Note: the PDK is modified. The flow below ran on IHP SG13G2 with a modified .lib file, in which the cells' delays, pin capacitances and power were randomly rescaled. The results are therefore not those of the original IHP SG13G2. The other PDK files (.lef, .gds, wire RC) are unchanged.

### src/rtl/rom_responder_if.sv
// rtl/rom_responder_if.sv - CPU nibble bus and ROM array signals of the ROM responder
interface rom_responder_if;
    logic       sync;
    logic [3:0] bus_in;
    logic [7:0] mem_addr;
    logic       mem_req;
    logic [7:0] mem_rdata;
    logic [3:0] bus_out;
    logic       bus_oe;
    logic       fetch_hit;

    modport slave (
        input  sync,
        input  bus_in,
        input  mem_rdata,
        output mem_addr,
        output mem_req,
        output bus_out,
        output bus_oe,
        output fetch_hit
    );

    modport master (
        output sync,
        output bus_in,
        output mem_rdata,
        input  mem_addr,
        input  mem_req,
        input  bus_out,
        input  bus_oe,
        input  fetch_hit
    );
endinterface

### src/rtl/rom_responder.sv
// rtl/rom_responder.sv - instruction ROM responder for an 8-cycle nibble bus
// Tracks the bus cycle, fetches one ROM byte per instruction and drives OPR/OPA when selected.
module rom_responder #(
    parameter logic [3:0] CHIP_ID = 4'h0
) (
    input  logic              clock,
    input  logic              reset,
    rom_responder_if.slave    bus
);

    typedef enum logic [2:0] {
        CYC_A1 = 3'd0,
        CYC_A2 = 3'd1,
        CYC_A3 = 3'd2,
        CYC_M1 = 3'd3,
        CYC_M2 = 3'd4,
        CYC_X1 = 3'd5,
        CYC_X2 = 3'd6,
        CYC_X3 = 3'd7
    } cycle_e;

    cycle_e     cycle_q, cycle_d;
    logic       locked_q, locked_d;
    logic [7:0] mem_addr_q, mem_addr_d;
    logic [7:0] instr_q, instr_d;
    logic       selected_q, selected_d;

    always_ff @(posedge clock or negedge reset) begin
        if (!reset) begin
            cycle_q    <= CYC_A1;
            locked_q   <= 1'b0;
            mem_addr_q <= 8'h00;
            instr_q    <= 8'h00;
            selected_q <= 1'b0;
        end else begin
            cycle_q    <= cycle_d;
            locked_q   <= locked_d;
            mem_addr_q <= mem_addr_d;
            instr_q    <= instr_d;
            selected_q <= selected_d;
        end
    end

    // Sync wins over everything: it aborts any fetch in flight by returning to A1
    // with selected cleared, so the aborted instruction never reaches M1/M2 drive.
    always_comb begin
        cycle_d    = cycle_q;
        locked_d   = locked_q;
        mem_addr_d = mem_addr_q;
        instr_d    = instr_q;
        selected_d = selected_q;
        if (bus.sync) begin
            cycle_d    = CYC_A1;
            locked_d   = 1'b1;
            selected_d = 1'b0;
        end else if (locked_q) begin
            case (cycle_q)
                CYC_A1: begin
                    mem_addr_d[3:0] = bus.bus_in;
                    cycle_d         = CYC_A2;
                end
                CYC_A2: begin
                    mem_addr_d[7:4] = bus.bus_in;
                    cycle_d         = CYC_A3;
                end
                CYC_A3: begin
                    instr_d    = bus.mem_rdata;
                    selected_d = (bus.bus_in == CHIP_ID);
                    cycle_d    = CYC_M1;
                end
                CYC_M1: cycle_d = CYC_M2;
                CYC_M2: cycle_d = CYC_X1;
                CYC_X1: cycle_d = CYC_X2;
                CYC_X2: cycle_d = CYC_X3;
                CYC_X3: begin
                    selected_d = 1'b0;
                    cycle_d    = CYC_A1;
                end
                default: begin
                    selected_d = 1'b0;
                    cycle_d    = CYC_A1;
                end
            endcase
        end
    end

    always_comb begin
        bus.mem_addr  = mem_addr_q;
        bus.mem_req   = locked_q && (cycle_q == CYC_A3);
        bus.bus_oe    = locked_q && selected_q && ((cycle_q == CYC_M1) || (cycle_q == CYC_M2));
        bus.fetch_hit = locked_q && selected_q && (cycle_q == CYC_M2);
        bus.bus_out   = 4'h0;
        if (bus.bus_oe) begin
            bus.bus_out = (cycle_q == CYC_M1) ? instr_q[7:4] : instr_q[3:0];
        end
    end

endmodule

### src/flat_wrapper.sv
// flat-port wrapper written by rule: the top's interface ports become plain ports
module rom_responder_flat 
#(
    parameter logic [3:0] CHIP_ID = 4'h0
)
  (clock, reset, bus_sync, bus_bus_in, bus_mem_rdata, bus_mem_addr, bus_mem_req, bus_bus_out, bus_bus_oe, bus_fetch_hit);
  rom_responder_if bus_i ();
  input  logic clock;
  input  logic reset;
  input wire logic [$bits(bus_i.sync)-1:0] bus_sync;
  input wire logic [$bits(bus_i.bus_in)-1:0] bus_bus_in;
  input wire logic [$bits(bus_i.mem_rdata)-1:0] bus_mem_rdata;
  output wire logic [$bits(bus_i.mem_addr)-1:0] bus_mem_addr;
  output wire logic [$bits(bus_i.mem_req)-1:0] bus_mem_req;
  output wire logic [$bits(bus_i.bus_out)-1:0] bus_bus_out;
  output wire logic [$bits(bus_i.bus_oe)-1:0] bus_bus_oe;
  output wire logic [$bits(bus_i.fetch_hit)-1:0] bus_fetch_hit;
  assign bus_i.sync = bus_sync;
  assign bus_i.bus_in = bus_bus_in;
  assign bus_i.mem_rdata = bus_mem_rdata;
  assign bus_mem_addr = bus_i.mem_addr;
  assign bus_mem_req = bus_i.mem_req;
  assign bus_bus_out = bus_i.bus_out;
  assign bus_bus_oe = bus_i.bus_oe;
  assign bus_fetch_hit = bus_i.fetch_hit;
  rom_responder #(.CHIP_ID(CHIP_ID)) u_core (.clock(clock), .reset(reset), .bus(bus_i));
endmodule
### config.mk
export PLATFORM = ihp-sg13g2
export DESIGN_NAME = rom_responder_flat
export DESIGN_NICKNAME = d
export VERILOG_FILES = /design/src/rtl/rom_responder_if.sv /design/src/rtl/rom_responder.sv /design/src/flat_wrapper.sv
export SDC_FILE = /design/constraint.sdc
export NUM_CORES = 1
export LEC_CHECK = 0
export BUFFER_PORTS_ARGS = -buffer_cell sg13g2_buf_2
export CORE_AREA = 17 17 80 83
export CTS_BUF_LIST = sg13g2_buf_4 sg13g2_buf_8 sg13g2_buf_16
export CTS_CLUSTER_SIZE = 4
export DETAILED_ROUTE_END_ITERATION = 10
export DIE_AREA = 0 0 97 100
export LIB_FILES = /design/modified/sg13g2_stdcell_typ_1p20V_25C.lib
export PLACE_DENSITY = 0.71
export REMOVE_ABC_BUFFERS = 1
export SETUP_SLACK_MARGIN = 0.5
export SYNTH_ARGS = -nofsm -noshare
export SYNTH_HDL_FRONTEND = slang
export SYNTH_SLANG_ARGS = --single-unit
### constraint.sdc
create_clock -name clock -period 1.6 [get_ports clock]
set_input_delay 0.32 -clock clock [delete_from_list [all_inputs] [get_ports clock]]
set_output_delay 0.32 -clock clock [all_outputs]
set_load 0.02 [all_outputs]
### ihp-sg13g2_excerpts/config.mk
# Some lines of ihp-sg13g2/config.mk
# The design's config.mk overrides what is set with ?=.
export DONT_USE_CELLS += \
sg13g2_lgcp_1 \
sg13g2_sighold \
sg13g2_slgcp_1 \
sg13g2_dfrbp_2
export MIN_ROUTING_LAYER    ?= Metal2
export MAX_ROUTING_LAYER    ?= Metal5
### ihp-sg13g2_excerpts/tech.lef
# Some lines of ihp-sg13g2/lef/sg13g2_tech.lef
LAYER Metal2
  TYPE ROUTING ;
  DIRECTION VERTICAL ;
  PITCH 0.48 ;
  WIDTH 0.20 ;
END Metal2
LAYER Metal3
  TYPE ROUTING ;
  DIRECTION HORIZONTAL ;
  PITCH 0.42 ;
  WIDTH 0.20 ;
END Metal3
LAYER Metal4
  TYPE ROUTING ;
  DIRECTION VERTICAL ;
  PITCH 0.48 ;
  WIDTH 0.20 ;
END Metal4
LAYER Metal5
  TYPE ROUTING ;
  DIRECTION HORIZONTAL ;
  PITCH 0.42 ;
  WIDTH 0.20 ;
END Metal5
# Some lines of ihp-sg13g2/lef/sg13g2_stdcell.lef
SITE CoreSite
  CLASS CORE ;
  SIZE 0.48 BY 3.78 ;
END CoreSite
### ihp-sg13g2_excerpts/setRC.tcl
# Some lines of ihp-sg13g2/setRC.tcl
# kohm/um and pF/um, for estimates until the routed wires are extracted.
set_layer_rc -layer Metal2 -resistance 2.53519E-03 -capacitance 1.69121E-04
set_layer_rc -layer Metal3 -resistance 1.54329E-03 -capacitance 1.82832E-04
set_layer_rc -layer Metal4 -resistance 6.31424E-04 -capacitance 1.66454E-04
set_layer_rc -layer Metal5 -resistance 6.84051E-04 -capacitance 8.57431E-05
set_wire_rc -signal -resistance 2.07259E-03 -capacitance 1.73072E-04
set_wire_rc -clock -resistance 2.48603E-03 -capacitance 1.44812E-04
### ihp-sg13g2_excerpts/modified/cells.lib
/* modified .lib: these are not the original PDK's values */
/* Excerpt of the modified library that the flow read. Cells: for some kinds of gate, the type with
   the most total area after synthesis (run 1). Some cells of the worst setup path after layout (run
   1) are included. Some of that path's arcs have their delay table, with only the index points near
   the path's slews and loads. Where several tables fit an arc's edges, the slowest sets its delay;
   tables that set no delay on this path are left out. The other tables are samples, cut to their
   first index points. Other cells, attributes and tables are omitted. */
/* /design/modified/sg13g2_stdcell_typ_1p20V_25C.lib (modified) */
library (sg13g2_stdcell_typ_1p20V_25C) {
  delay_model : table_lookup;
  capacitive_load_unit (1,pf);
  leakage_power_unit : "1pW";
  time_unit : "1ns";
  voltage_unit : "1V";
  input_threshold_pct_fall : 50;
  input_threshold_pct_rise : 50;
  nom_voltage : 1.2;
  output_threshold_pct_fall : 50;
  output_threshold_pct_rise : 50;
  slew_lower_threshold_pct_fall : 20;
  slew_lower_threshold_pct_rise : 20;
  slew_upper_threshold_pct_fall : 80;
  slew_upper_threshold_pct_rise : 80;
  power_lut_template (POWER_7x7ds1) {
    variable_1 : input_transition_time;
    variable_2 : total_output_net_capacitance;
  }
  lu_table_template (TIMING_DELAY_7x7ds1) {
    variable_1 : input_net_transition;
    variable_2 : total_output_net_capacitance;
  }
  power_lut_template (passive_POWER_7x1ds1) {
    variable_1 : input_transition_time;
  }
  cell (sg13g2_a21o_1) {
    area : 12.7008;
    cell_leakage_power : 321.341;
    pin (X) {
      direction : "output";
      function : "((A1*A2)+B1)";
      timing () {
        related_pin : "A1";
        timing_sense : positive_unate;
        timing_type : combinational;
        cell_rise (TIMING_DELAY_7x7ds1) {
          index_1 ("0.0186, 0.0966, 0.174");
          index_2 ("0.001, 0.0234, 0.039");
          values ( \
            "0.111461, 0.209015, 0.269753", \
            "0.160967, 0.258693, 0.319402", \
            "0.196052, 0.295328, 0.356084" \
          );
        }
      }
    }
    pin (A1) {
      direction : "input";
      capacitance : 0.00358721;
    }
    pin (A2) {
      direction : "input";
      capacitance : 0.00370569;
    }
    pin (B1) {
      direction : "input";
      capacitance : 0.00347375;
    }
  }
  cell (sg13g2_and3_2) {
    area : 12.7008;
    cell_leakage_power : 280.281;
    pin (X) {
      direction : "output";
      function : "(A*B*C)";
      timing () {
        related_pin : "A";
        timing_sense : positive_unate;
        timing_type : combinational;
        cell_rise (TIMING_DELAY_7x7ds1) {
          index_1 ("0.0186, 0.0966");
          index_2 ("0.001, 0.0468");
          values ( \
            "0.18938, 0.33908", \
            "0.247899, 0.398727" \
          );
        }
      }
    }
    pin (A) {
      direction : "input";
      capacitance : 0.00270773;
    }
    pin (B) {
      direction : "input";
      capacitance : 0.0026754;
    }
    pin (C) {
      direction : "input";
      capacitance : 0.00267951;
    }
  }
  cell (sg13g2_buf_4) {
    area : 14.5152;
    pin (X) {
      direction : "output";
      function : "A";
      timing () {
        related_pin : "A";
        timing_sense : positive_unate;
        timing_type : combinational;
        cell_fall (TIMING_DELAY_7x7ds1) {
          index_1 ("0.0186, 0.0966, 0.174");
          index_2 ("0.001, 0.0936");
          values ( \
            "0.0799291, 0.162107", \
            "0.127802, 0.21127", \
            "0.159392, 0.245531" \
          );
        }
      }
    }
    pin (A) {
      direction : "input";
      capacitance : 0.00484982;
    }
  }
  cell (sg13g2_buf_8) {
    area : 23.5872;
    cell_leakage_power : 1690.16;
    pin (X) {
      direction : "output";
      function : "A";
    }
    pin (A) {
      direction : "input";
      capacitance : 0.0112212;
    }
  }
  cell (sg13g2_dfrbpq_1) {
    area : 48.9888;
    cell_leakage_power : 1031.24;
    pin (Q) {
      direction : "output";
      function : "IQ";
    }
    pin (CLK) {
      direction : "input";
      capacitance : 0.00337901;
      internal_power () {
        rise_power (passive_POWER_7x1ds1) {
          index_1 ("0.0186, 0.0966, 0.174");
          values ( \
            "0.00994212, 0.00959445, 0.00961821" \
          );
        }
      }
    }
    pin (D) {
      direction : "input";
      capacitance : 0.00173194;
    }
    pin (RESET_B) {
      direction : "input";
      capacitance : 0.00620573;
    }
    ff (IQ,IQN) {
      clear : "RESET_B'";
      clocked_on : "CLK";
      next_state : "D";
    }
  }
  cell (sg13g2_dfrbpq_2) {
    area : 50.8032;
    pin (Q) {
      direction : "output";
      function : "IQ";
      timing () {
        related_pin : "CLK";
        timing_sense : non_unate;
        timing_type : rising_edge;
        cell_fall (TIMING_DELAY_7x7ds1) {
          index_1 ("0.0186, 0.0966, 0.174");
          index_2 ("0.001, 0.0468, 0.078");
          values ( \
            "0.200155, 0.275003, 0.317074", \
            "0.245248, 0.320009, 0.362125", \
            "0.275626, 0.350381, 0.392502" \
          );
        }
      }
    }
    pin (CLK) {
      direction : "input";
      capacitance : 0.00339045;
    }
    pin (D) {
      direction : "input";
      capacitance : 0.0017364;
    }
    pin (RESET_B) {
      direction : "input";
      capacitance : 0.00625948;
    }
    ff (IQ,IQN) {
      clear : "RESET_B'";
      clocked_on : "CLK";
      next_state : "D";
    }
  }
  cell (sg13g2_inv_1) {
    area : 5.4432;
    cell_leakage_power : 114.036;
    pin (Y) {
      direction : "output";
      function : "!(A)";
      timing () {
        related_pin : "A";
        timing_sense : negative_unate;
        timing_type : combinational;
        cell_rise (TIMING_DELAY_7x7ds1) {
          index_1 ("0.0186, 0.0966");
          index_2 ("0.001, 0.0234, 0.039");
          values ( \
            "0.0275567, 0.113762, 0.171704", \
            "0.0533768, 0.170688, 0.230938" \
          );
        }
      }
      internal_power () {
        related_pin : "A";
        rise_power (POWER_7x7ds1) {
          index_1 ("0.0186, 0.0966, 0.174");
          index_2 ("0.001, 0.0234, 0.039");
          values ( \
            "0.00142727, 0.00183538, 0.00182977", \
            "0.00142684, 0.0016082, 0.00168026", \
            "0.00159932, 0.00155584, 0.00159937" \
          );
        }
      }
    }
    pin (A) {
      direction : "input";
      capacitance : 0.0028101;
    }
  }
  cell (sg13g2_mux2_1) {
    area : 18.144;
    cell_leakage_power : 596.14;
    pin (X) {
      direction : "output";
      function : "(!S*A0)+(S*A1)";
      timing () {
        related_pin : "S";
        timing_sense : positive_unate;
        timing_type : combinational;
        when : "(!A0 * A1)";
        cell_fall (TIMING_DELAY_7x7ds1) {
          index_1 ("0.0186, 0.0966");
          index_2 ("0.001, 0.0234");
          values ( \
            "0.106066, 0.170621", \
            "0.135946, 0.200724" \
          );
        }
      }
      internal_power () {
        related_pin : "S";
        rise_power (POWER_7x7ds1) {
          index_1 ("0.0186, 0.0966");
          index_2 ("0.001, 0.0234, 0.039");
          values ( \
            "0.0107106, 0.0111597, 0.0111921", \
            "0.0106028, 0.0110291, 0.0110981" \
          );
        }
      }
    }
    pin (A0) {
      direction : "input";
      capacitance : 0.00239127;
    }
    pin (A1) {
      direction : "input";
      capacitance : 0.00248076;
    }
    pin (S) {
      direction : "input";
      capacitance : 0.00434327;
    }
  }
  cell (sg13g2_nand3_1) {
    area : 9.072;
    cell_leakage_power : 147.342;
    pin (Y) {
      direction : "output";
      function : "!(A*B*C)";
    }
    pin (A) {
      direction : "input";
      capacitance : 0.00354212;
    }
    pin (B) {
      direction : "input";
      capacitance : 0.00370167;
    }
    pin (C) {
      direction : "input";
      capacitance : 0.00366438;
    }
  }
  cell (sg13g2_nand3b_1) {
    area : 12.7008;
    pin (Y) {
      direction : "output";
      function : "!(!A_N*B*C)";
      timing () {
        related_pin : "A_N";
        timing_sense : positive_unate;
        timing_type : combinational;
        cell_fall (TIMING_DELAY_7x7ds1) {
          index_1 ("0.0186, 0.0966");
          index_2 ("0.001, 0.0234, 0.039");
          values ( \
            "0.0921392, 0.259009, 0.371927", \
            "0.130328, 0.297221, 0.410462" \
          );
        }
      }
    }
    pin (A_N) {
      direction : "input";
      capacitance : 0.00273375;
    }
    pin (B) {
      direction : "input";
      capacitance : 0.0036569;
    }
    pin (C) {
      direction : "input";
      capacitance : 0.0036775;
    }
  }
  cell (sg13g2_nor2_1) {
    area : 7.2576;
    cell_leakage_power : 118.581;
    pin (Y) {
      direction : "output";
      function : "!(A+B)";
    }
    pin (A) {
      direction : "input";
      capacitance : 0.00337515;
    }
    pin (B) {
      direction : "input";
      capacitance : 0.00324016;
    }
  }
  cell (sg13g2_nor3_2) {
    area : 16.3296;
    pin (Y) {
      direction : "output";
      function : "!(A+B+C)";
      timing () {
        related_pin : "C";
        timing_sense : negative_unate;
        timing_type : combinational;
        cell_rise (TIMING_DELAY_7x7ds1) {
          index_1 ("0.0186, 0.0966");
          index_2 ("0.001, 0.0468");
          values ( \
            "0.0481498, 0.263667", \
            "0.0723085, 0.294153" \
          );
        }
      }
    }
    pin (A) {
      direction : "input";
      capacitance : 0.00639326;
    }
    pin (B) {
      direction : "input";
      capacitance : 0.0063845;
    }
    pin (C) {
      direction : "input";
      capacitance : 0.00618475;
    }
  }
  cell (sg13g2_or2_2) {
    area : 10.8864;
    cell_leakage_power : 316.064;
    pin (X) {
      direction : "output";
      function : "(A+B)";
      timing () {
        related_pin : "A";
        timing_sense : positive_unate;
        timing_type : combinational;
        cell_rise (TIMING_DELAY_7x7ds1) {
          index_1 ("0.0186, 0.0966");
          index_2 ("0.001, 0.0468");
          values ( \
            "0.113847, 0.2363", \
            "0.184889, 0.308655" \
          );
        }
      }
    }
    pin (A) {
      direction : "input";
      capacitance : 0.00240697;
    }
    pin (B) {
      direction : "input";
      capacitance : 0.00223796;
    }
  }
  cell (sg13g2_xnor2_1) {
    area : 14.5152;
    cell_leakage_power : 321.366;
    pin (Y) {
      direction : "output";
      function : "!(A^B)";
      timing () {
        related_pin : "A";
        timing_sense : non_unate;
        timing_type : combinational;
        cell_rise (TIMING_DELAY_7x7ds1) {
          index_1 ("0.0186, 0.0966, 0.174");
          index_2 ("0.001, 0.0234");
          values ( \
            "0.0527642, 0.180823", \
            "0.0794797, 0.212026", \
            "0.0960758, 0.238976" \
          );
        }
      }
    }
    pin (A) {
      direction : "input";
      capacitance : 0.00522826;
    }
    pin (B) {
      direction : "input";
      capacitance : 0.00473213;
    }
  }
}
Results with the modified .lib:
=== Cells and area after synthesis (run 1), for the excerpt's cell types ===
{| class="wikitable"
|+ Cells by type
! cell !! count !! area (um^2)
|-
| dfrbpq_1 || 21 || 1028.8
|-
| mux2_1 || 20 || 362.9
|-
| inv_1 || 10 || 54.4
|-
| nor2_1 || 6 || 43.5
|-
| xnor2_1 || 3 || 43.5
|-
| nand3_1 || 3 || 27.2
|-
| buf_8 || 1 || 23.6
|-
| a21o_1 || 1 || 12.7
|-
| and3_2 || 1 || 12.7
|-
| nand3b_1 || 1 || 12.7
|-
| or2_2 || 1 || 10.9
|-
| other types (11) || 16 || 156.0
|-
| all cells || 84 || 1789.0
|}

=== Slew, load and delay along the final worst setup path (run 1) ===
With extracted wires. A load is pins plus wire; the timer also models wire resistance, so a delay can differ from the table's value at that load.

* Path kind: register to output
* Launch clock arrival: 0.2675 ns

{| class="wikitable"
|+ Arc by arc
! cell !! pins !! edges !! wire delay to the input (ns) !! input slew (ns) !! fanout !! output load (pF) !! arc delay (ns)
|-
| dfrbpq_2 || CLK -> Q || rise -> fall || 0.0000 || 0.0615 || 5 || 0.0255 || 0.2648
|-
| nand3b_1 || A_N -> Y || fall -> fall || 0.0004 || 0.0619 || 1 || 0.0075 || 0.1617
|-
| buf_4 || A -> X || fall -> fall || 0.0001 || 0.1070 || 4 || 0.0212 || 0.1502
|-
| mux2_1 || S -> X || fall -> fall || 0.0003 || 0.0421 || 1 || 0.0085 || 0.1367
|-
| nor3_2 || C -> Y || fall -> rise || 0.0001 || 0.0484 || 1 || 0.0075 || 0.0881
|-
| buf_2 || A -> X || rise -> rise || 0.0001 || 0.0950 || 1 || 0.0240 || 0.1642
|}

* Data arrival time: 1.2347 ns
* Required time: 1.2800 ns
* Slack: 0.0453 ns

Results with the modified .lib:
==> results of run 1 <==
[layout make-up]
cell class                      instances  area, um^2
Sequential cell                        21        1040
Clock inverter                          3        16.3
Fill cell                             199        1370
Inverter                               10        59.9
Multi-Input combinational cell         52         733
Timing Repair Buffer                   52         486
Clock buffer                            5        72.6
[logic make-up after synthesis]
family,after synthesis
and+or+nand+nor,25
DFF,21
muxes,20
buffers and inverters,11
xor gates and xnor gates,4
AOI/OAI and AO/OA,3
[flip-flops by register name, summed over array words and instances (netlist names)]
signal / count
u_core.bus.mem_addr: 8
u_core.instr_q: 8
u_core.cycle_q: 3
u_core.locked_q: 1
u_core.selected_q: 1
[layer usage]
| layer | up-vias | global-route usage [%] |
|---|---|---|
| Metal1 | 416 | - |
| Metal3 | 4 | 8.51 |
| Metal2 | 361 | 14.7 |
| Metal5 | - | 0 |
| Metal4 | 0 | 0 |
[worst max path at each step]
stage                            startpoint  slack [ns]  depth (start not counted)                 to
after floorplan           u_core.cycle_q[0]        0.30                          3     bus_bus_out[0]
after global placement      u_core.locked_q        0.18                          4  u_core.instr_q[1]
after detailed placement    u_core.locked_q        0.16                          4  u_core.instr_q[6]
after CTS                 u_core.cycle_q[2]        0.05                          5     bus_bus_out[1]
after global routing      u_core.cycle_q[2]       -0.03                          5     bus_bus_out[1]
final                     u_core.cycle_q[2]        0.05                          5     bus_bus_out[1]
[cell usage in the layout, fill, tap and decap left out, types with 2 or more instances in the layout]
cell / n
buf_2: 35
nor2_1: 5
xnor2_1: 3
buf_4: 9
buf_1: 12
nor2_2: 2
inv_1: 12
nor3_2: 4
dfrbpq_2: 4
dfrbpq_1: 17
nand3_1: 3
mux2_1: 20
[repair_timing]
action / in CTS / in global routing
gates resized for setup: 10 / 9
gates cloned: 0 / 0
setup buffers: 11 / 8
endpoints found under the setup margin: 24 / 24
pin swaps: 7 / 9
[worst reg2reg max path, stage by stage (launching register included)]
cell and delay (ns):
dfrbpq_2 0.26, buf_1 0.12, and2_2 0.21, buf_1 0.10
and3_2 0.26, buf_8 0.14, mux2_1 0.16
[where the power goes]
part | total [mW] | switching [mW] | internal (mW)
logic | 0.348 | 0.137 | 0.212
registers | 0.845 | 0.0464 | 0.799
clock network | 0.314 | 0.138 | 0.176
[metrics by stage]
stage | setup slack (ns) | setup TNS (ns)
floorplan | 0.302 | 0
global placement | 0.184 | 0
detailed placement | 0.163 | 0
CTS | 0.0457 | 0
global route | -0.0317 | -0.0662
finish | 0.0453 | 0
==> key figures, run 1 <==
Run status
  • Outcome: finished clean

Drt
  • Drt total wl: 3.53 mm
  • First DRT Iteration DRCs: 70
  • Pre-antenna DRT Iters: 4
  • DRC viols: 0
  • Metal4 WL: 24 um
  • Vias per Instance: 5.46
  • Wl on Metal2: 1.90 mm
  • Wirelength per Cell: 24.7 um
  • Total vias in the final route: 781
  • Metal3 wire length: 1.60 mm
  • Antenna viol nets, final: 0
  • DR top layer: Metal4

STA
  • Max-fanout violation count: 0
  • Slew @ Worst Pin: 0.184 ns
  • Highest Clock Rate: 643 MHz
  • Hold slack: 0.263 ns
  • Fin crit period: 1.55 ns
  • RSZ-0062 raised after global routing: true
  • Final max-slew violation count: 0
  • Max Clock Skew: 0.00475 ns
  • Period utilization: 97.2%
  • Slew HR: 92.7%
  • Final Hold Viols: 0
  • Setup Viol. Count Final: 0

Run
  • Max-cap check violation count: 0

Place
  • Port bufs: 29
  • Hpwl dp: 2.56 mm
  • Gpl congestion: 0.491
  • Inst Count DP: 116
  • Placed Instance Area: 0.00207 mm^2

Floorplanning
  • Die Wd: 97 um
  • DIE AREA: 0.00970 mm^2
  • Number of I/O pins: 30
  • Core box area: 0.00377 mm^2
  • Initial Utilization: 47.4%
  • Die height: 100 um
  • Well Taps: 0
  • Row count: 16

GRT
  • Largest net degree at the start of global routing: 9
  • Global-route usage over all layers: 5.56%
  • Vias in the first global route: 856
  • Total gr overflow: 0
  • Number of antenna violations at the first check in global routing: 0
  • First-pass GRT wire length: 5.53 mm

Worst hold path
  • Hold WC Path Type: primary input to flip-flop
  • Hold Path Origin: bus_mem_rdata[3]
  • Hold endpoint: u_core.instr_q[3]
  • Hold depth: 2

Pwr
  • Total Power: 1.51 mW
  • Power density over the cells: 627 mW/mm^2
  • VDD IR-drop max: 2.97 mV
  • P_leak: 195 nW

Logic synthesis
  • Yosys cell types: 22
  • Synth cell count leaders: dfrbpq_1 (21), mux2_1 (20), inv_1 (10)
  • Mapped Area: 0.00179 mm^2
  • Compound-cell area share of the yosys netlist: 1.82%
  • Mux cell area share after synthesis: 20.3%
  • Primary FF master, synth: dfrbpq_1
  • Area leader, netlist: dfrbpq_1
  • Largest family of logic cells by synthesized area: multiplexers
  • Post-synth top area share: 57.5%
  • Count leader, synth: dfrbpq_1
  • Xor/xnor share of the synthesized area: 3.25%
  • Top post-synthesis cells by area: dfrbpq_1 (58%), mux2_1 (20%), inv_1 (3.0%)
  • Warnings from Yosys: 1
  • Cells after Synth: 84
  • Number of synthesized register bits: 21
  • Syn_area_per_cell: 21.3 um^2
  • Seq/Total Area, Yosys: 57.5%
  • Simple-Gate Fraction of Synth Area: 12.8%

Clocking
  • Num CTS Buffers: 5
  • CTS Sinks: 21
  • Clock-pin transition on the worst setup and hold timing paths: 0.06 ns
  • CTS tree: done
  • Post-CTS Hold Buffers: 0
  • # H-tree levels: 2
  • CTS root buffer: buf_4
  • Max Root-Sink Buffers: 2
  • Clk Latency, worst-skew pair: 0.27 ns

Cells and area
  • Diodes inserted: 0
  • Post-route cell area: 0.00240 mm^2
  • Finished Layout Cells: 143
  • Area delta synth->final: 34.4%
  • Utilization after layout: 63.7%
  • Share of cells above drive strength 1: 43.4%
  • Layout Nets: 157

Critical path
  • CP Data Required Time: 1.28 ns
  • Worst Path Class, Setup: flip-flop to output port
  • Worst path slowest cell: dfrbpq_2
  • CP Capture Type: output port
  • Critical path buffers and inverters: 2
  • Worst r2r dst: u_core.instr_q[6]
  • CP startpoint kind: flip-flop
  • R2r setup slk: 0.21 ns
  • Worst EP arrival: 1.23 ns
  • CP Cell Sequence: nand3b_1, buf_4, mux2_1, nor3_2, buf_2
  • Crit path max fanout: 5
  • Worst r2r src: u_core.cycle_q[1]
  • Top cell family by delay on the critical path: buffers and inverters
  • Largest stage delay, worst path: 0.26 ns
  • FF-to-FF path depth: 6
Note: power is estimated with default switching activity, not from simulation.
==> run 2: changes to the inputs <==
==> constraint.sdc (replaced) <==
create_clock -name clock -period 1.6 [get_ports clock]
set_input_delay 0.24 -clock clock [delete_from_list [all_inputs] [get_ports clock]]
set_output_delay 0.24 -clock clock [all_outputs]
set_load 0.02 [all_outputs]
Results with the modified .lib:
==> key figures, run 2 (synthesized netlist as in run 1, its figures left out) <==
Run status
  • Outcome: finished clean

Floorplanning
  • Row count: 16 (unchanged)
  • Number of I/O pins: 30 (unchanged)
  • Well Taps: 0 (unchanged)
  • Die Wd: 97 um (unchanged)
  • Die height: 100 um (unchanged)
  • Core box area: 0.00377 mm^2 (unchanged)
  • DIE AREA: 0.00970 mm^2 (unchanged)
  • Initial Utilization: 47.4% (unchanged)

Clocking
  • Num CTS Buffers: 5 (unchanged)
  • Max Root-Sink Buffers: 2 (unchanged)
  • Clock-pin transition on the worst setup and hold timing paths: 0.06 ns (about the same)
  • CTS root buffer: buf_4
  • # H-tree levels: 2 (unchanged)
  • CTS Sinks: 21 (unchanged)
  • Clk Latency, worst-skew pair: 0.27 ns (about the same)
  • CTS tree: done

Cells and area
  • Multi-input logic area: 726 um^2 (-0.99%)
  • Most frequent cells in the layout: buf_2 (32), mux2_1 (20), dfrbpq_1 (17)
  • Diodes inserted: 0 (unchanged)
  • Share of cells above drive strength 1: 42.9% (-0.50 points)
  • Utilization after layout: 63.3% (-0.43 points)
  • Layout Nets: 154 (-1.9%)
  • Post-route cell area: 0.00239 mm^2 (-0.68%)
  • Flip-flop and latch area: 0.00104 mm^2 (unchanged)
  • Area delta synth->final: 33.5%
  • Most common cell after layout, fill and taps aside: buf_2
  • Fillers: 178 (-11%)

STA
  • Setup TNS: 0 ns (unchanged)
  • Final Hold Viols: 0 (unchanged)
  • Final max-slew violation count: 0 (unchanged)
  • Max-fanout violation count: 0 (unchanged)
  • Slew @ Worst Pin: 0.329 ns (+0.146 ns)
  • Setup Viol. Count Final: 0 (unchanged)
  • Highest Clock Rate: 690 MHz (+7.3%)
  • Period utilization: 90.6% (-6.6 points)
  • Max Clock Skew: 0.00558 ns (+0.000834 ns)
  • Fin crit period: 1.45 ns (-0.106 ns)
  • RSZ-0062 raised after global routing: true
  • Slew HR: 86.9% (-5.8 points)

Drt
  • Metal3 wire length: 1.69 mm (+5.6%)
  • Total vias in the final route: 786 (+0.64%)
  • Antenna viol nets, final: 0 (unchanged)
  • Pre-antenna DRT Iters: 4 (unchanged)
  • DRC viols: 0 (unchanged)
  • First DRT Iteration DRCs: 55 (-21%)
  • Vias per Instance: 5.61 (+2.8%)
  • Drt total wl: 3.43 mm (-2.7%)
  • Wirelength per Cell: 24.5 um (-0.61%)
  • Metal4 WL: 87 um (+260%)
  • Wl on Metal2: 1.66 mm (-13%)

Critical path
  • CP Cell Sequence: nand3b_1, buf_4, mux2_1, nor3_2, buf_2
  • Worst EP arrival: 1.21 ns (-0.02 ns)
  • Largest stage delay, worst path: 0.27 ns (about the same)
  • CP startpoint kind: flip-flop
  • CP Capture Type: output port
  • Worst path slowest cell: dfrbpq_2
  • Crit path max fanout: 4 (-1)
  • Worst Path Class, Setup: flip-flop to output port
  • CP Data Required Time: 1.36 ns (+0.08 ns)

GRT
  • Vias in the first global route: 880 (+2.8%)
  • Total gr overflow: 0 (unchanged)
  • Global-route usage over all layers: 5.50% (-0.056 points)
  • Largest net degree at the start of global routing: 9 (unchanged)
  • First-pass GRT wire length: 5.44 mm (-1.7%)
  • Number of antenna violations at the first check in global routing: 0 (unchanged)

Pwr
  • VDD IR-drop max: 6.32 mV (+110%)
  • Power density over the cells: 629 mW/mm^2 (+0.29%)
  • P_leak: 208 nW (+6.6%)

Place
  • Hpwl dp: 2.45 mm (-4.3%)
  • Port bufs: 29 (unchanged)
  • Placed Instance Area: 0.00207 mm^2 (about the same)
  • Gpl congestion: 0.497 (+1.1%)

Worst hold path
  • Hold WC Path Type: primary input to flip-flop

Run
  • Max-cap check violation count: 0 (unchanged)
==> run 2: final timing paths <==
path	from	end	slack, ns	depth (start not counted)
worst max-delay path	u_core.cycle_q[2]	bus_bus_out[3]	0.15	5
worst min-delay path	bus_mem_rdata[3]	u_core.instr_q[3]	0.18	2
worst max register to register	u_core.cycle_q[1]	u_core.instr_q[1]	0.37	4
worst min register to register	u_core.instr_q[6]	u_core.instr_q[6]	0.37	1
max in group asynchronous	reset	u_core.bus.mem_addr[5]	0.90	2
min in group asynchronous	reset	u_core.cycle_q[1]	0.25	1
==> run 2: area by class of cell <==
cell class                      instances  area share [%]
Timing Repair Buffer                   49            20.2
Clock buffer                            5            3.04
Inverter                               10            2.28
Sequential cell                        21            43.4
Clock inverter                          3           0.684
Multi-Input combinational cell         52            30.4
==> run 2: metal layers <==
layer / share of wire (%) / track usage (%)
Metal2: 48 / 13.1
Metal3: 49 / 9.42
Metal5: 0 / 0
Metal4: 2.5 / 0
==> run 2: critical path: cells and delay by family, from the launching register on <==
| kind | cells | cell delay [ns] |
|---|---|---|
| buffers and inverters | 2 | 0.30 |
| AND/OR/NAND/NOR | 2 | 0.21 |
| multiplexers | 1 | 0.17 |
| flip-flops | 1 | 0.27 |
==> run 2: through the flow <==
step	hold slack [ns]	instances	power [mW]	worst slack [ns]
final	0.181	140	1.50	0.151
after global routing	0.165	140	1.56	0.0768
after CTS	0.178	138	1.50	0.169
after detailed placement	0.350	117	1.16	0.176
after global placement	0.349	117	1.15	0.242
after floorplan	0.305	83	1.04	0.351
==> run 2: where the power goes <==
part / internal (mW) / switching (mW)
clock network: 0.176 / 0.134
registers: 0.799 / 0.0468
logic: 0.210 / 0.136
==> run 2: timing repair <==
action / in CTS / in global routing
endpoints found under the hold margin: 0 / 0
resized for setup: 16 / 3
pin swaps: 6 / 3
setup buffers: 13 / 2
hold buffers: 0 / 0
endpoints found under the setup margin: 20 / 25
==> run 3: changes to the inputs <==
CTS_BUF_LIST = unset   (was sg13g2_buf_4 sg13g2_buf_8 sg13g2_buf_16)
PLACE_DENSITY = unset   (was 0.71)
PLACE_DENSITY_LB_ADDON = 0.05   (was unset)
TNS_END_PERCENT = 50   (was unset)
Results with the modified .lib:
==> key figures, run 3 (synthesized netlist as in run 1, its figures left out) <==
Run status
  • Outcome: finished clean

Place
  • Inst Count DP: 118 (+0.85%)
  • Placed Instance Area: 0.00207 mm^2 (+0.35%)
  • Port bufs: 29 (unchanged)
  • Hpwl dp: 2.44 mm (-0.40%)
  • Dpl ws: 0.204 ns (+0.0279 ns)
  • Gpl congestion: 0.467 (-6.0%)

GRT
  • Grt peak-use layer: Metal2
  • Global-route usage over all layers: 5.23% (-0.28 points)
  • Routing usage on Metal4: 0% (unchanged)
  • Largest net degree at the start of global routing: 9 (unchanged)
  • First-pass GRT wire length: 5.21 mm (-4.2%)
  • Vias in the first global route: 820 (-6.8%)
  • GR Layer Usage Metal2: 13.7% (+0.64 points)
  • Number of antenna violations at the first check in global routing: 0 (unchanged)
  • Total gr overflow: 0 (unchanged)
  • Grt Metal3 use: 8.01% (-1.4 points)

Worst hold path
  • Hold depth: 2 (unchanged)
  • Hold WC Path Type: primary input to flip-flop

Critical path
  • CP startpoint kind: flip-flop
  • Crit path max fanout: 8 (+4)
  • CP Capture Type: output port
  • FF-to-FF path depth: 4 (unchanged)
  • CP Data Required Time: 1.36 ns (about the same)
  • Worst EP arrival: 1.25 ns (+0.04 ns)
  • Worst Path Class, Setup: flip-flop to output port
  • R2r setup slk: 0.33 ns (-0.04 ns)

STA
  • Slew HR: 86.6% (-0.29 points)
  • Highest Clock Rate: 671 MHz (-2.7%)
  • Period utilization: 93.1% (+2.5 points)
  • Max-fanout violation count: 0 (unchanged)
  • Fin crit period: 1.49 ns (+0.0405 ns)
  • Slew @ Worst Pin: 0.337 ns (+0.00726 ns)
  • Max Clock Skew: 0.00570 ns (+0.000116 ns)
  • Final setup margin: 0.111 ns (-0.0405 ns)
  • RSZ-0062 raised after global routing: true
  • Final Hold Viols: 0 (unchanged)
  • Final max-slew violation count: 0 (unchanged)
  • Setup Viol. Count Final: 0 (unchanged)

Clocking
  • Max Root-Sink Buffers: 2 (unchanged)
  • Clk Latency, worst-skew pair: 0.29 ns (+0.02 ns)
  • CTS Sinks: 21 (unchanged)
  • CTS root buffer: buf_2
  • # H-tree levels: 2 (unchanged)
  • Clock-pin transition on the worst setup and hold timing paths: 0.10 ns (+0.04 ns)
  • Num CTS Buffers: 5 (unchanged)
  • CTS tree: done

Pwr
  • Sw frac: 21.2% (+0.061 points)
  • Total Power: 1.44 mW (-4.0%)
  • Clk pwr share: 19.2% (-1.5 points)
  • VDD IR-drop max: 6.62 mV (+4.8%)
  • Combinational power share: 22.4% (-0.6 points)
  • Power density over the cells: 631 mW/mm^2 (+0.32%)
  • Register share of total power: 58.4% (+2.1 points)
  • P_int: 1.14 mW (-4.1%)
  • P_leak: 209 nW (+0.60%)
  • Switching power: 0.305 mW (-3.8%)

Floorplanning
  • DIE AREA: 0.00970 mm^2 (unchanged)
  • Number of I/O pins: 30 (unchanged)
  • Die Wd: 97 um (unchanged)
  • Die height: 100 um (unchanged)
  • Well Taps: 0 (unchanged)
  • Row count: 16 (unchanged)
  • Initial Utilization: 47.4% (unchanged)
  • Core box area: 0.00377 mm^2 (unchanged)

Cells and area
  • Fillers: 195 (+9.6%)
  • Multi-input logic area: 719 um^2 (-1.0%)
  • Share of cells above drive strength 1: 40.0% (-2.9 points)
  • Diodes inserted: 0 (unchanged)
  • Most frequent cells in the layout: buf_2 (38), mux2_1 (20), dfrbpq_1 (18)
  • Area delta synth->final: 27.7%
  • Flip-flop and latch area: 0.00103 mm^2 (-0.17%)
  • Finished Layout Cells: 135 (-3.6%)
  • Post-route cell area: 0.00228 mm^2 (-4.3%)
  • Most common cell after layout, fill and taps aside: buf_2
  • Layout Nets: 149 (-3.2%)

Drt
  • DRC viols: 0 (unchanged)
  • Antenna viol nets, final: 0 (unchanged)
  • Wirelength per Cell: 23.6 um (-3.8%)
  • Drt total wl: 3.19 mm (-7.2%)
  • Vias per Instance: 5.41 (-3.6%)
  • First DRT Iteration DRCs: 26 (-53%)
  • Total vias in the final route: 731 (-7.0%)
  • Pre-antenna DRT Iters: 4 (unchanged)

Run
  • Max-cap check violation count: 0 (unchanged)
[run 3: changes by cell type in the layout (fill, tap and decap cells not counted)]
cell      before  now
dfrbpq_2       4    3
nor2_2         3    1
dfrbpq_1      17   18
buf_4         10    2
nor2_1         4    6
buf_8          2    1
inv_1         13   10
buf_1         10   11
buf_2         32   38
[run 3: per-layer routing]
metal,vias to the layer above,wire (um)
Metal2,313,1660
Metal5,-,0
Metal4,0,92
Metal3,14,1440
Metal1,404,-
[run 3: area by class of cell]
type                            instances  area share (%)
Sequential cell                        21            45.3
Multi-Input combinational cell         52            31.5
Timing Repair Buffer                   44            17.7
Clock buffer                            8            3.18
Inverter                               10            2.38
[run 3: timing repair]
action                                  in CTS  in global routing
endpoints found under the setup margin      24                 24
gates resized for setup                      9                  3
setup buffers                                9                  0
hold buffers                                 0                  0
pin swaps                                    2                  3
[run 3: worst max-delay path, stage by stage, from the launching register on]
cell and delay [ns]:
dfrbpq_2 0.31, nand3b_1 0.13, buf_4 0.15, mux2_1 0.14, nor3_2 0.08, buf_2 0.16
[run 3: metrics by stage]
step / util (%) / setup TNS (ns) / hold slack, ns
2_1_floorplan: - / 0 / 0.305
3_3_place_gp: 55.0 / 0 / 0.349
3_5_place_dp: 55.0 / 0 / 0.353
4_1_cts: 60.1 / 0 / 0.142
5_1_grt: 60.5 / -0.00370 / 0.113
6_report: 60.5 / 0 / 0.157
[run 3: power groups by stage]
stage | registers (mW) | logic, mW | clock network [mW]
CTS | 0.845 | 0.323 | 0.282
floorplan | 0.875 | 0.162 | 0
global placement | 0.857 | 0.293 | 0
global route | 0.858 | 0.350 | 0.307
finish | 0.842 | 0.323 | 0.277
detailed placement | 0.861 | 0.298 | 0
[run 3: path summary, 6_finish.rpt]
| kind | to | from |
|---|---|---|
| max | bus_bus_out[0] | u_core.cycle_q[1] |
| min | u_core.instr_q[5] | bus_mem_rdata[5] |
| max reg2reg | u_core.instr_q[0] | u_core.cycle_q[1] |
| min reg2reg | u_core.bus.mem_addr[4] | u_core.bus.mem_addr[4] |
| max in group asynchronous | u_core.instr_q[1] | reset |
| min in group asynchronous | u_core.cycle_q[0] | reset |
